[config.mk]
export PLATFORM = asap7
export DESIGN_NAME = result_trace_buffer
export DESIGN_NICKNAME = d
export VERILOG_FILES = /design/src/rtl/result_trace_buffer.sv
export SDC_FILE = /design/constraint.sdc
export NUM_CORES = 1
export LEC_CHECK = 0
export ABC_AREA = 1
export BUFFER_PORTS_ARGS = -buffer_cell BUFx2_ASAP7_75t_R
export CORE_UTILIZATION = 55
export CORNER = TC
export CTS_CLUSTER_DIAMETER = 30
export DETAILED_ROUTE_END_ITERATION = 10
export GPL_TIMING_DRIVEN = 0
export PLACE_DENSITY_LB_ADDON = 0.12
export SYNTH_ARGS = -nofsm -noshare
export SYNTH_HDL_FRONTEND = slang
export SYNTH_SLANG_ARGS = --single-unit
[constraint.sdc]
# times in ps, capacitances in fF
create_clock -name Clock -period 365 [get_ports Clock]
set_input_delay 18.25 -clock Clock [delete_from_list [all_inputs] [get_ports Clock]]
set_output_delay 18.25 -clock Clock [all_outputs]
set_load 2 [all_outputs]
[src/rtl/result_trace_buffer.sv]
// Commit trace FIFO: stamps each retired write/branch with a sequence
// number and exposes it first-word-fall-through over valid/ready.
module result_trace_buffer #(
  parameter int Data_W = 32,
  parameter int Depth  = 16,
  parameter int Seq_W  = 8
) (
  input  logic                       Clock,
  input  logic                       Reset,
  input  logic                       Enable,
  input  logic                       Clear,
  input  logic                       RegWrite,
  input  logic                       MemWrite,
  input  logic                       PCSrc,
  input  logic [3:0]                 Rd,
  input  logic [Data_W-1:0]          Result_In,
  output logic                       Trace_Valid,
  input  logic                       Trace_Ready,
  output logic [Seq_W+6+Data_W-1:0]  Trace_Data,
  output logic [$clog2(Depth):0]     Count,
  output logic                       Full,
  output logic [15:0]                Overflow_Count
);

  localparam int AW = $clog2(Depth);
  localparam int CW = AW + 1;
  localparam int EW = Seq_W + 6 + Data_W;

  logic [EW-1:0]    mem [Depth];
  logic [AW-1:0]    rd_ptr;
  logic [AW-1:0]    wr_ptr;
  logic [Seq_W-1:0] seq;
  logic [1:0]       ev_type;
  logic             ev;
  logic             pop;
  logic             push;

  always_comb begin
    ev_type = 2'b00;
    priority case (1'b1)
      PCSrc:    ev_type = 2'b10;
      MemWrite: ev_type = 2'b01;
      default:  ev_type = 2'b00;
    endcase
  end

  assign ev   = Enable & (RegWrite | MemWrite | PCSrc);
  assign pop  = Trace_Valid & Trace_Ready;
  // A full FIFO still takes the event if the head leaves at the same edge
  assign push = ev & (~Full | pop);

  assign Trace_Valid = (Count != '0);
  assign Full        = (Count == CW'(Depth));
  assign Trace_Data  = Trace_Valid ? mem[rd_ptr] : '0;

  always_ff @(posedge Clock or negedge Reset) begin
    if (!Reset) begin
      rd_ptr         <= '0;
      wr_ptr         <= '0;
      Count          <= '0;
      seq            <= '0;
      Overflow_Count <= '0;
    end else if (Clear) begin
      rd_ptr         <= '0;
      wr_ptr         <= '0;
      Count          <= '0;
      seq            <= '0;
      Overflow_Count <= '0;
    end else begin
      if (ev)
        seq <= seq + Seq_W'(1);
      if (push)
        wr_ptr <= wr_ptr + AW'(1);
      if (pop)
        rd_ptr <= rd_ptr + AW'(1);
      if (ev && !push && Overflow_Count != 16'hFFFF)
        Overflow_Count <= Overflow_Count + 16'd1;
      unique case ({push, pop})
        2'b10:   Count <= Count + CW'(1);
        2'b01:   Count <= Count - CW'(1);
        default: Count <= Count;
      endcase
    end
  end

  always_ff @(posedge Clock) begin
    if (push && !Clear)
      mem[wr_ptr] <= {seq, ev_type, Rd, Result_In};
  end

endmodule

; Yosys cells after proc, flatten, opt, wreduce, memory -nomap -nowiden
; Memory sizes are Yosys's and may differ from the RTL's.
; Cells that the tools add are included.
[word_totals]
memories = 1
regBits = 37
ram_bits = 736
wordCells = 49
out_inout_bits = 69
input_bits = 44
[mem_list]
columns = name, words, width, rd, rd_ports_with_merged_regs, wr, line_no
row1 = mem, 16, 46, 1, 0, 1, 29  ; logic [EW-1:0] mem [Depth];
[op_classes]
n_mux = 15
addsub = 6
n_reduce_logical = 11
n_eq_ne = 4
bitwise = 7
[ops]
columns = cell, n
row1 = $mux 46, 1
row2 = $mux 16, 2
row3 = $add 16x1->16 const B, 1
row4 = $mux 4, 4
row5 = $mux 8, 2
row6 = $ne 16x16->1 const B, 1
row7 = $pmux 5 s2, 1
row8 = $add 4x1->4 const B, 2
row9 = $add 8x1->8 const B, 1
row10 = $reduce_bool 2->1, 4
row11 = $add 5x1->5 const B, 1
row12 = $eq 5x5->1 const B, 1
row13 = $mux 5, 1
row14 = $reduce_bool 5->1, 1
row15 = $sub 5x1->5 const B, 1
row16 = $and 1x1->1, 3
row17 = $logic_and 1x1->1, 3
row18 = $mux 1, 3
row19 = $or 1x1->1, 3
row20 = $reduce_bool 3->1, 1
row21 = $eq 2x1->1 const B, 1
row22 = $eq 2x2->1 const B, 1
row23 = $logic_not 1->1, 2
row24 = $mux 2, 1
row25 = $not 1->1, 1

; Longest topological paths before layout
; Gate-level depths: netlist of the first run.
[depth]
word_depth = 9
depth_mapped = 12
mapped_depth_nobuf = 10

; Worst setup path before layout of the first run
; Ideal clock, no wire load.
[synth_timing]
path_type = reg-to-reg
startpoint = register Count[1]
endpoint = register Count[3]
synth_period_minus_slack_ps = 400.8
t_arrival_ps = 374.3
n_path_buf = 1
setup_ps = 26.5
slack_ps = -35.8
path_stages_with_launch = 12
path_cell_list = DFFASRHQNx1 -> AND4x1 -> AND2x2 -> NOR2x1 -> AND2x2 -> BUFx2 -> INVx1 -> FAx1 -> FAx1 -> XNOR2x2 -> XOR2x2 -> OAI21x1
[synth_between]
elab_chain_len = 7
elab_cells_between_ends = 13
classes_between = add/sub: 2 / eq/ne: 3 / mux: 2 / bitwise: 4 / reduce/logical: 2
[synth_rtl]
columns = item, line_no
row1 = start: declaration, 20  ; output logic [$clog2(Depth):0] Count,
row2 = start signal: assignment, 79  ; 2'b10: Count <= Count + CW'(1);
row3 = start signal: assignment, 80  ; 2'b01: Count <= Count - CW'(1);
row4 = start signal: assignment, 81  ; default: Count <= Count;
row5 = $reduce_bool 5->1 / $eq 5x5->1 (equally long branches), "52, 53"
row6 = $and 1x1->1 / $not 1->1 (equally long branches), "48, 50"
row7 = $or 1x1->1, 50  ; assign push = ev & (~Full | pop);
row8 = $and 1x1->1, 50
row9 = $eq 2x1->1 / $eq 2x2->1 (equally long branches), 78  ; unique case ({push, pop})
row10 = $pmux 5 s2, 78
row11 = $mux 5, 63  ; end else if (Clear) begin
; Parallel ways exist; a longest one is shown, timed or not.
; A chain may end at the register's enable or synchronous reset.

; Worst setup path in the final report of the first run
[layout_timing]
startpoint = register rd_ptr[1]
endpoint = output Trace_Data[1]
[layout_between]
elab_chain_len = 2
[layout_rtl]
columns = item, line_no
row1 = start: declaration, 30  ; logic [AW-1:0] rd_ptr;
row2 = start signal: assignment, 75  ; rd_ptr <= rd_ptr + AW'(1);
row3 = $mem_v2 16x46, --
row4 = $mux 46, 54  ; assign Trace_Data = Trace_Valid ? mem[rd_ptr] : '0;
row5 = end: declaration, 19  ; output logic [Seq_W+6+Data_W-1:0] Trace_Data,
; No other way between the ends.

==> results of run 1 <==
-- cells by family (layout without fill, tap and decap cells) --
group                      count (synthesis)  after routing
AOI/OAI and AO/OA                       1468           1468
xor gates and xnor gates                  12             12
adders and majority gates                  2              2
buffers and inverters                    736           1152
DFF                                      773            773
other                                      1             37
and+or+nand+nor                         1414           1415
-- per-stage QoR --
stage                     power (W)  hold WS, ps  cells
after floorplan             0.00519        -2.91   4442
after global placement      0.00586         49.4   4813
after detailed placement    0.00587         49.5   4813
after CTS                   0.00802        0.202   5084
after global routing        0.00828        0.553   5155
final                       0.00817       -0.191   5155
-- cell usage after synthesis, drive strengths merged --
master and instances:
NAND2 591, AOI21 59, FA 2, BUF 450, XOR2 11, TIEHI 1, AND3 12, NOR2 214
AO221 92, OA21 190, OA211 185, OAI21 195, DFFHQN 736, DFFASRHQN 37, AND2 11, XNOR2 1
AND4 1, AO21 744, INV 286, AO32 2, OR3 560, AO31 1, OR4 4, NOR3 3
NAND3 18
-- layout make-up --
type                    instances  area [um^2]
multi-input cells            2897          283
plain buffers                 446         54.2
clock inverters                 8        0.991
fillers                      5405          372
tie cells                      37         1.62
repair buffers                342         36.0
well taps                     296         8.63
clock buffers                  70         18.8
inverters                     286         12.7
flip-flops and latches        773          229
-- worst reg2reg max path: stages, from the launching register on --
cell and delay (ps):
DFFASRHQNx1_ASAP7_75t_R 63, AND4x1_ASAP7_75t_R 40, AND2x2_ASAP7_75t_R 28, NAND2x2_ASAP7_75t_R 13
NAND2x2_ASAP7_75t_R 22, NOR2x2_ASAP7_75t_R 18, BUFx6f_ASAP7_75t_R 22, BUFx12f_ASAP7_75t_R 18
NAND3x2_ASAP7_75t_R 30, BUFx6f_ASAP7_75t_R 39, BUFx12f_ASAP7_75t_R 23, BUFx6f_ASAP7_75t_R 23
BUFx12f_ASAP7_75t_R 17, OAI21x1_ASAP7_75t_R 17, NAND2x1_ASAP7_75t_R 16
-- routing by layer --
layer | vias to the layer above | GRT usage, % | part of all wire [%]
M7 | - | 0 | 0
M6 | 0 | 0.133 | 0.079
M5 | 6 | 4.25 | 3.1
M4 | 410 | 5.38 | 15
M3 | 4000 | 37.9 | 49
M2 | 25400 | 41.9 | 34
M1 | 15800 | - | -
-- power groups by stage --
stage	clock network [W]	registers, W	logic [W]
final	0.00203	0.00312	0.00301
after detailed placement	0	0.00320	0.00267
after floorplan	0	0.00318	0.00201
after global routing	0.00209	0.00313	0.00306
after CTS	0.00202	0.00312	0.00288
after global placement	0	0.00320	0.00266
-- state kept, by name, summed over array words and instances (netlist names) --
| signal | flops |
|---|---|
| Count | 5 |
| Overflow_Count | 16 |
| mem | 736 |
| rd_ptr | 4 |
| seq | 8 |
| wr_ptr | 4 |
-- worst max path at each step --
stage	from	slack, ps	cells past startpoint	endpoint
global placement	Count[1]	-68	10	mem[11][17]
global route	rd_ptr[1]	-85	9	Trace_Data[1]
detailed placement	Count[1]	-67	10	mem[11][17]
finish	rd_ptr[1]	-74	9	Trace_Data[1]
floorplan	Count[1]	-2	11	Count[3]
CTS	rd_ptr[0]	-66	8	Trace_Data[35]
-- timing repair --
action	4_1_cts	5_1_grt
endpoints found under the setup margin	782	743
hold endpoints to repair	657	1
gates resized for setup	367	246
cloned	18	33
pin swaps	17	61
hold buffers	148	1
setup buffers	28	42
==> flow_results.org, run 1 <==
** Synthesis
- The top cell type by area accounts for between 30% and 40% of the synthesized area.
- Synth area leader :: DFFHQNx1_ASAP7_75t_R
- Synthesis produced 4406 cells.
- For this run, the number of Yosys warnings is 1.
- Post-synthesis simple-gate area fraction :: between 20 and 25%
- Main combinational cell family by area after synthesis :: compound AO/OA/AOI/OAI gates
- Summing the areas of all compound-gate instances in the mapped netlist gives a little over a quarter of the synthesized area.
- After synthesis, the mean cell area works out to 0.128 um^2.
- Number of synthesized register bits :: a little under 800
- The synthesized netlist devotes less than 1% of its cell area to adder and majority cells.
- Xor and xnor fraction of the mapped netlist area :: less than 1%
- Post-synthesis instance area :: roughly 560 um^2
- Number of distinct library cells after synthesis :: 35
- By area the synthesized netlist is led by DFFHQNx1_ASAP7_75t_R (38%), NAND2x1_ASAP7_75t_R (9.1%), AO21x1_ASAP7_75t_R (9.1%).
- For this run, the register share of the synthesized area comes to between 40% and 50%.

** Pwr
- Worst voltage drop across the vdd grid :: 6.91 mV
- Reported leakage power :: 718 nW
- Clock Power Share :: about 25%
- Internal power :: roughly 0.0054 W
- Comb pwr share :: a little under two fifths
- Dividing total power by cell area gives a power density of 12700 nW/um^2.
- Summed over all nets, the switching power comes to ~0.0027 W.
- Share of total power consumed by net switching :: 33.6%
- In this run, flip-flops and latches consume 38.2% of the power.

** Routing
- 1st-iter DRT viols :: approximately 1100
- Dividing the detail-routed wire length by the instance count gives 3.67 um.
- Final routed DRC violation total :: 0
- The first TritonRoute pass finished after 6 iterations.
- Wire segments on M3 add up to 9.21 mm in the final route.
- M2 WL :: around 6.4 mm
- Total wire length after detailed routing :: approximately 19 mm
- The count of nets left with antenna violations once routing finished came out at 0.
- Via density per instance :: about 8.8
- Routed vias :: around 46000
- The routed design uses between 2 and 3 mm of M4 wire.

** Timing
- After layout, the worst setup slack is -74.2 ps.
- Worst slew margin :: roughly two fifths
- Max Clock Skew :: approximately 11 ps
- Tightest Pin Transition :: around 190 ps
- Sum of negative setup slack :: -16594 ps
- Setup repair after global routing could not meet its margin everywhere.
- Final critical delay including setup and external delays :: ~440 ps
- Number of max-slew violations in the final report :: 0
- Hold slack :: -0.191 ps
- Timing would allow up to ~2300 MHz.
- Setup violations remaining at the end of the flow were counted as 730.
- Final cycle utilization of the critical path :: 120%
- Hold Fails Final Rpt :: 1

** Clocking
- After clock tree synthesis, the clock-pin slew on the worst setup and hold paths is between 15 and 20 ps.
- CTS max path bufs :: 3
- The later pin in the worst-skew pair is clocked with a latency of 105 ps.
- Inserted Clock Buffers :: 44
- TritonCTS built the clock tree.
- CTS saw between 700 and 800 sinks.
- CTS placed an instance of BUFx8_ASAP7_75t_R at the clock tree root.
- CTS built an H-tree with a depth of 2.

** Setup path
- Measured in cells, the most critical reg-to-reg path has a length of 14.
- STA classifies the critical path startpoint as a register.
- The kind of cell with the highest combined delay along the critical path is buffers and inverters.
- The worst register-to-register path has a setup slack of -42 ps.
- The endpoint identified for the worst register-to-register timing path is mem[13][10].
- Reg-to-Reg Start :: Count[3]
- Crit path capture type :: output port
- WP data required :: between 300 and 400 ps
- The critical path is of the reg2out type.
- Critical path's largest stage delay :: slightly below 70 ps
- Data arrival time of the critical path :: about 420 ps
- CP max FO :: 10
- For this design, the slowest cell found on the critical path is DFFASRHQNx1_ASAP7_75t_R.
- The critical path contains buffers and inverters numbering 5 combined.
- Critical Path, Cell by Cell :: BUFx3 -> INVx4 -> BUFx6f -> BUFx6f -> AO21x1 -> AO21x1 -> AO221x1 -> AOI21x1 -> BUFx3

** Layout
- Ratio of cells with drive above 1 in the final layout :: a little under a third
- Antenna Cells :: 0
- Count of nets after finishing :: ~4900
- Finished Cell Area :: between 600 and 700 um^2
- The library cell used most frequently in the layout, excluding fill and tap cells, is DFFHQNx1_ASAP7_75t_R.
- P&R area growth vs syn :: 14.6%
- Utilization after layout :: between 60% and 70%
- The top cell types in the final layout, fill and taps aside, are DFFHQNx1_ASAP7_75t_R (736), NAND2x1_ASAP7_75t_R (585), AO21x1_ASAP7_75t_R (584), OR3x1_ASAP7_75t_R (560), BUFx2_ASAP7_75t_R (404).

** Place
- At the placement stage, the worst setup path has a slack of -66.8 ps.
- Once placement finished, the instance area stood at 578 um^2.
- The wire-length estimate of the detail-placed layout is 12.5 mm.
- At the end of routability-driven placement, the weighted congestion stood at approximately 0.64.
- IO Port Bufs :: 75

** Floorplan
- From bottom edge to top edge, the die measures 34.0 um.
- Number of primary I/O pins :: approximately 110
- Core region area :: between 1000 and 1500 um^2
- Die footprint :: between 1000 and 1500 um^2
- Row generation in the floorplan step produced between 100 and 150 rows.
- Die Span X :: 34.0 um
- The initial utilization of the core area, before any placement, comes to between 50% and 60%.

** Global routing
- Entering global routing, the biggest net connects 38 pins.
- Overall Global Routing Usage :: between 15 and 20%
- Grt total ovfl :: 0
- The first global-routing pass estimated ~25 mm of wire.
- Vias in the first global route :: 37700

** Status
- The checks that failed: negative hold slack, negative setup slack.
- The flow ran to the end, but the final reports show violations.

** Run
- Maximum Capacitance Violations :: 0

** Min path
- The min-delay analysis places its worst path in the category in2async.
(Power assumes the default switching activity.)
==> run 2, diff against run 1 <==
Settings changed: SETUP_SLACK_MARGIN from default to 20.0.
==> flow_results.org, run 2 (synthesis results as in run 1) <==
** Layout
- Count of nets after finishing :: about 4900
- The largest registers in the layout are mem x736, Overflow_Count x16, seq x8.
- Flip-flop count of the largest register after layout :: 736
- After routing the design area is 635 um^2.
- The post-route netlist has 29.6% of its cells at a drive strength greater than 1.
- Antenna Cells :: 0
- Most common library cell in the layout ignoring fill and taps :: DFFHQNx1_ASAP7_75t_R
- Commonest cells after routing, fill and taps aside :: DFFHQNx1_ASAP7_75t_R (736), NAND2x1_ASAP7_75t_R (585), AO21x1_ASAP7_75t_R (584), OR3x1_ASAP7_75t_R (560), BUFx2_ASAP7_75t_R (414)
- Largest Register :: mem
- P&R area growth vs syn :: 13.0%

** Timing
- Setup repair after global routing missed its margin :: true
- The final critical path takes up 121% of the cycle.
- Maximum clock frequency :: between 2000 and 2500 MHz
- Final setup violation count :: just under 600
- Final critical delay including setup and external delays :: approximately 440 ps
- In the post-route analysis, the smallest setup slack over all paths is -77.6 ps.
- Number of max-slew violations in the final report :: 0
- For the final database, setup skew stands at about 12 ps.
- Tightest Pin Transition :: 169 ps
- Headroom to the max-slew limit came out at a little under half.
- The number of hold violations in the final report was 0.
- Sum of negative setup slack :: -11251 ps

** Floorplan
- Number of primary I/O pins :: 113
- Die footprint :: around 1200 um^2
- Site row count :: between 100 and 150
- The initial utilization of the core area, before any placement, comes to 55.3%.
- Die Span X :: 34.0 um
- The region available for standard cell placement spans 1020 um^2.
- Height of the chip :: about 34 um

** Setup path
- Reg-to-Reg Start :: Count[0]
- The setup path with the least slack is of type reg2out.
- Cell with the biggest individual delay on the critical path :: DFFASRHQNx1_ASAP7_75t_R
- For flop-to-flop paths, the worst setup slack is -36 ps.
- STA puts the critical path data required time at about 350 ps.
- Critical R2R Capture :: mem[11][15]
- Critical Path, Cell by Cell :: BUFx3 -> INVx4 -> NAND2x2 -> BUFx6f -> BUFx6f -> OA211x2 -> AO221x1 -> AOI21x1 -> BUFx2
- On the worst path, the slowest cell contributes a delay of ~70 ps.
- Startpoint types :: register
- In this run the worst path has a maximum fanout of 10.
- STA puts the critical path data arrival time at about 420 ps.
- Crit path capture type :: output port
- Worst Reg-to-Reg Cells :: 14
- Most Frequent Cell on Critical Path :: BUFx6f_ASAP7_75t_R

** Routing
- Summed over all layers, the routed wires come to around 19 mm.
- Before antenna repair, the detailed router went through 5 iterations.
- The final route contains roughly 45000 vias.
- Final routed DRC violation total :: 0
- For this block, the initial DRC count from the detailed router was between 1000 and 1500.
- Dividing the detail-routed wire length by the instance count gives 3.62 um.
- The detail route stage leaves a number of antenna-violating nets equal to 0.
- Via density per instance :: about 8.8

** Run
- Maximum Capacitance Violations :: 0

** Place
- During placement, the flow inserted port buffers numbering 75.
- Detailed placer's ending HPWL :: approximately 13 mm
- OpenSTA, run right after detailed placement, puts the worst setup slack at -69.1 ps.
- Routability congestion estimate from global placement :: 0.640
- Standard cell area after detailed placement :: 578 um^2

** Status
- Violated checks :: negative setup slack
- The run finished, with violations left.

** Clocking
- CTS max path bufs :: 3
- H-tree depth :: 2
- CTS saw about 770 sinks.
- Inserted Clock Buffers :: 44
- Worst skew pair latency :: between 100 and 150 ps
- Clock-pin slew was measured on the worst setup and hold paths at between 15 and 20 ps.
- The cell sitting at the root of the clock tree is a BUFx8_ASAP7_75t_R.
- CTS tree :: built

** Pwr
- Power per cell area :: roughly 13000 nW/um^2
- Reported leakage power :: about 700 nW
- Worst voltage drop across the vdd grid :: around 8.2 mV

** Global routing
- Global routing consumed, over all layers together, approximately 18% of the routing resources.
- The first global-routing pass estimated approximately 25 mm of wire.
- Pin count of the biggest net entering global routing :: 38
- The number of global-route vias before repair was around 38000.
- Grt total ovfl :: 0

** Min path
- The worst hold path belongs to the class in2async.
run 2: worst max-delay path by stage:
stage	startpoint	endpoint	slack, ps	cells after the start
2_1_floorplan	Count[1]	Count[3]	-2	11
3_3_place_gp	Count[1]	mem[11][24]	-69	10
3_5_place_dp	Count[1]	mem[15][41]	-69	10
4_1_cts	rd_ptr[1]	Trace_Data[35]	-74	9
5_1_grt	rd_ptr[1]	Trace_Data[44]	-86	9
6_report	rd_ptr[1]	Trace_Data[32]	-78	9
run 2: repair_timing:
action	4_1_cts	5_1_grt
setup endpoints to repair	793	790
gates resized for setup	377	130
gates cloned	16	23
hold buffers	158	0
pin swaps	20	14
setup buffers	23	30
endpoints found under the hold margin	667	0
run 2: per-stage QoR:
stage / hold slack [ps] / util (%) / power [W] / cells
after floorplan: -2.91 / - / 0.00519 / 4442
after global placement: 49.4 / 56.9 / 0.00586 / 4813
after detailed placement: 49.4 / 56.9 / 0.00587 / 4813
after CTS: 1.28 / 61.3 / 0.00796 / 5089
after global routing: 0.276 / 62.5 / 0.00817 / 5142
final: 5.98 / 62.5 / 0.00805 / 5142
run 2: cell type report:
cell class | instances | area, um^2
Fill cell | 5524 | 381
Multi-Input combinational cell | 2896 | 281
Sequential cell | 773 | 229
Buffer | 449 | 52.4
Timing Repair Buffer | 325 | 32.0
Clock buffer | 71 | 17.7
Inverter | 286 | 12.7
Tap cell | 296 | 8.63
Tie cell | 37 | 1.62
Clock inverter | 9 | 1.12
run 2: where the power goes:
| group | internal (W) | total, W | leakage (nW) | switching, W |
|---|---|---|---|---|
| Combinational | 0.00136 | 0.00298 | 503 | 0.00162 |
| Sequential | 0.00294 | 0.00312 | 165 | 0.000180 |
| Clock | 0.00101 | 0.00196 | 28.2 | 0.000942 |
run 2: critical path: cells and delay by family, from the launching register on:
kind / cells / cell delay (ps)
buf+inv: 5 / 127
compound gates: 3 / 88
flops: 1 / 70
simple gates: 1 / 21
run 2: routing by layer:
layer	GRT usage [%]	vias up	routed length, um
M7	0.101	-	11
M6	0	2	18
M5	4.27	22	650
M4	5.22	443	2690
M3	37.7	3977	8980
M2	42.3	25000	6270
M1	-	15700	-
==> run 3, diff against run 2 <==
Settings changed: ABC_AREA 1 to default.
==> flow_results.org, run 3 <==
** Routing
- After detailed routing, the number of remaining DRC violations is 0.
- Summing over every cut layer, the via total after detailed routing is about 41000.
- M2 WL :: between 5 and 6 mm
- Dividing the detail-routed wire length by the instance count gives about 3.3 um.
- Via density per instance :: ~8.3
- The pre-antenna-repair detailed-routing pass consisted of 4 iterations.
- Remaining antenna violation count :: 0
- Total M4 wirelength after detailed routing :: 2.45 mm
- For this block, the initial DRC count from the detailed router was 995.
- After detailed routing, the total wire length is ~16 mm.
- In the detailed route, the total length drawn on M3 is between 7 and 8 mm.

** Clocking
- Inserted Clock Buffers :: 43
- The tree built by TritonCTS fans out to around 770 sinks.
- The clock passes through at most 3 buffers.
- TritonCTS built the clock tree.
- At the later pin of the worst-skew pair, clock insertion delay measures 106 ps.
- Clock transition time at the flip-flop clock pins of the worst setup and hold paths :: ~18 ps
- CTS built an H-tree with a depth of 2.
- CTS placed an instance of BUFx8_ASAP7_75t_R at the clock tree root.

** Floorplan
- Core region area :: between 900 and 1000 um^2
- The floorplan step defined a die boundary enclosing around 1100 um^2.
- The die is between 30 and 40 um wide.
- Number of primary I/O pins :: 113
- Site row count :: around 110
- Once the floorplan was initialized, standard cells occupied around 55% of the core.
- Height of the chip :: approximately 33 um

** Timing
- Max Clock Skew :: about 13 ps
- Setup violations remaining at the end of the flow were counted as 56.
- After routing, the total negative slack on setup checks comes to -3258 ps.
- The number of max-slew violations in the final report was 0.
- Setup repair after global routing could not meet its margin everywhere.
- The number of hold violations in the final report is 0.
- For the pin with the worst max-slew slack, the measured transition is roughly 170 ps.
- The worst path in the final design needs a cycle of 443 ps, including I/O delays and setup.
- Setup slack on the critical path of the routed design comes to -77.8 ps.
- Worst slew margin :: a little under half
- Of the available clock period, the critical path in the final layout requires 121%.
- Maximum clock frequency :: 2260 MHz
- Hold slack :: about 3.1 ps

** Layout
- Flip-flop count of the largest register after layout :: 736
- Largest Register :: mem
- In the layout the commonest cells are DFFHQNx1_ASAP7_75t_R (736), AO21x1_ASAP7_75t_R (652), NAND2x1_ASAP7_75t_R (453), INVx1_ASAP7_75t_R (404), BUFx2_ASAP7_75t_R (333).
- Registers take about 230 um^2.
- Ratio of cells with drive above 1 in the final layout :: a little under two fifths
- The final layout contains about 4700 nets.
- The library cell used most frequently in the layout, excluding fill and tap cells, is DFFHQNx1_ASAP7_75t_R.
- The largest registers in the layout are mem x736, Overflow_Count x16, seq x8.
- P&R area growth vs syn :: 18.0%
- Antenna Cells :: 0
- Summing all multi-input logic gate instances after layout gives ~260 um^2.
- Fill cells in the final layout number 4995.

** Setup path
- STA classifies the critical path endpoint as an output port.
- Most Frequent Cell on Critical Path :: BUFx12f_ASAP7_75t_R
- Worst setup path category :: reg2out
- The critical path goes through BUFx6f -> BUFx12f -> BUFx12f -> BUFx12f -> OA211x2 -> OR3x1 -> OA21x2 -> AO32x1 -> BUFx3.
- WP data required :: about 350 ps
- In this run the worst path has a maximum fanout of 6.
- For the worst setup path, the data arrival time is 425 ps.
- On the worst path, the slowest cell contributes a delay of 62 ps.
- STA classifies the critical path startpoint as a register.
- On the critical path, the stage with the largest delay is an instance of DFFASRHQNx1_ASAP7_75t_R.

** Synthesis
- Post-Synthesis Cells :: 4227
- Leading cell types by count after synthesis :: DFFHQNx1_ASAP7_75t_R (736), AO21x1_ASAP7_75t_R (653), NAND2x1_ASAP7_75t_R (470), INVx1_ASAP7_75t_R (404), AND2x2_ASAP7_75t_R (372)
- Post-synthesis average cell area :: roughly 0.12 um^2
- Among all cell types in the netlist, the one instantiated most often is DFFHQNx1_ASAP7_75t_R.
- Share of Yosys cell area claimed by the top area cell type :: between 40% and 50%
- Fraction of synthesis flops using an asynchronous set or reset pin :: ~4.8%
- Synthesis inferred 773 register bits.
- By area the synthesized netlist is led by DFFHQNx1_ASAP7_75t_R (41%), AO21x1_ASAP7_75t_R (11%), NAND2x1_ASAP7_75t_R (7.8%).
- Post-synthesis instance area :: ~530 um^2
- Number of distinct library cells after synthesis :: 33
- For this run, the register share of the synthesized area comes to between 40 and 50%.
- Synth area leader :: DFFHQNx1_ASAP7_75t_R
- Among all flip-flop cells after synthesis, the most frequent one is DFFHQNx1_ASAP7_75t_R.
- For this run, the number of Yosys warnings is 1.

** Place
- Routability-driven placement finished with a final weighted congestion of 0.648.
- Detailed placer's ending HPWL :: approximately 11 mm
- The count of buffers added on input and output ports is 111.

** Global routing
- The first global-routing pass estimated 21.8 mm of wire.
- Pin count of the biggest net entering global routing :: 38
- For this run, the total global-route usage over all layers was measured as around 17%.
- Grt total ovfl :: 0
- Vias in the first global route :: 34300

** Status
- Outcome :: complete, but fails checks
- The final reports fail on negative setup slack.

** Run
- Maximum Capacitance Violations :: 0

** Pwr
- Reported leakage power :: a little over 700 nW
- Power per cell area :: around 14000 nW/um^2
- The design draws between 0.008 and 0.009 W.
- Worst voltage drop across the vdd grid :: 6.18 mV

** Min path
- The tightest min-delay check is of the in2async type.
==> run 3: cell count changes after synthesis, moves of 32 or more <==
| cell | previous run | this run |
|---|---|---|
| INVx1_ASAP7_75t_R | 283 | 404 |
| BUFx2_ASAP7_75t_R | 354 | 322 |
| NAND2x1_ASAP7_75t_R | 587 | 470 |
| BUFx6f_ASAP7_75t_R | 43 | 5 |
| BUFx3_ASAP7_75t_R | 16 | 51 |
| AO32x1_ASAP7_75t_R | 2 | 46 |
| AO21x2_ASAP7_75t_R | 160 | 0 |
| OAI21x1_ASAP7_75t_R | 195 | 9 |
| OR3x1_ASAP7_75t_R | 560 | 156 |
| AND2x2_ASAP7_75t_R | 11 | 372 |
| AO221x1_ASAP7_75t_R | 92 | 0 |
| NOR2x1_ASAP7_75t_R | 209 | 305 |
| AO21x1_ASAP7_75t_R | 584 | 653 |
| OA211x2_ASAP7_75t_R | 185 | 327 |
==> run 3: cell families after synthesis <==
logic type,count (synthesis),synth area share (%)
AOI/OAI and AO/OA,1276,24.2
xor gates and xnor gates,10,0.305
adders and majority gates,2,0.0775
buffers and inverters,783,8.82
DFF,773,43.4
other,1,0.00831
and+or+nand+nor,1382,23.2
==> run 3: power breakdown <==
group	internal (W)	leakage (nW)	total (W)	switching [W]
registers	0.00304	167	0.00324	0.000205
clock network	0.00104	28.9	0.00197	0.000926
logic	0.00193	514	0.00374	0.00181
total	0.00601	710	0.00895	0.00295
==> run 3: cell type report <==
type / instances / share of cell area, %
sequential: 773 / 36.8
timing repair buffer: 343 / 5.52
buffer: 379 / 8.49
multi-input combinational: 2670 / 41.7
tie: 37 / 0.260
clock buffer: 65 / 2.88
inverter: 404 / 2.85
tap: 286 / 1.34
clock inverter: 10 / 0.209
==> run 3: through the flow <==
stage	setup slack [ps]	utilization [%]	cell area (um^2)	std cells
6_report	-77.8	65.4	621	4967
5_1_grt	-87.1	65.4	621	4967
4_1_cts	-73.3	62.3	592	4891
3_5_place_dp	-71.0	57.3	545	4660
3_3_place_gp	-73.1	57.3	545	4660
2_1_floorplan	17.4	-	528	4263
==> run 3: layer usage <==
layer  part of all wire, %  vias to the layer above  GRT usage [%]
M7                    0.13                        -          0.108
M6                   0.061                        6              0
M5                     3.0                       16           3.25
M4                      15                      404           4.74
M3                      47                     3587           33.3
M2                      35                    22700           40.6
M1                       -                    14700              -
==> run 3: worst paths after layout <==
kind                                 endpoint  slack, ps  cells after the start        from
min in group Clock          Overflow_Count[1]          8                      4       Clear
setup / recovery               Trace_Data[17]        -78                      9   rd_ptr[0]
setup reg to reg                    mem[9][8]         -3                     12    Count[0]
hold / removal             Overflow_Count[10]          3                      5       Reset
max in group asynchronous           rd_ptr[2]        318                      5       Reset
hold reg to reg                    mem[6][41]         53                      1  mem[6][41]
==> run 3: critical path: cells and delay by family, from the launching register on <==
kind	cells	cell delay (ps)
DFF	1	62
buffers and inverters	5	125
AOI/OAI and AO/OA	3	90
and+or+nand+nor	1	30
==> run 3: what timing repair did <==
| item | CTS | global route |
|---|---|---|
| pin swaps | 15 | 19 |
| setup endpoints to repair | 725 | 732 |
| hold buffers | 132 | 0 |
| gates cloned | 11 | 40 |
| setup buffers | 13 | 36 |
| hold endpoints to repair | 636 | 0 |
| gates resized for setup | 528 | 431 |
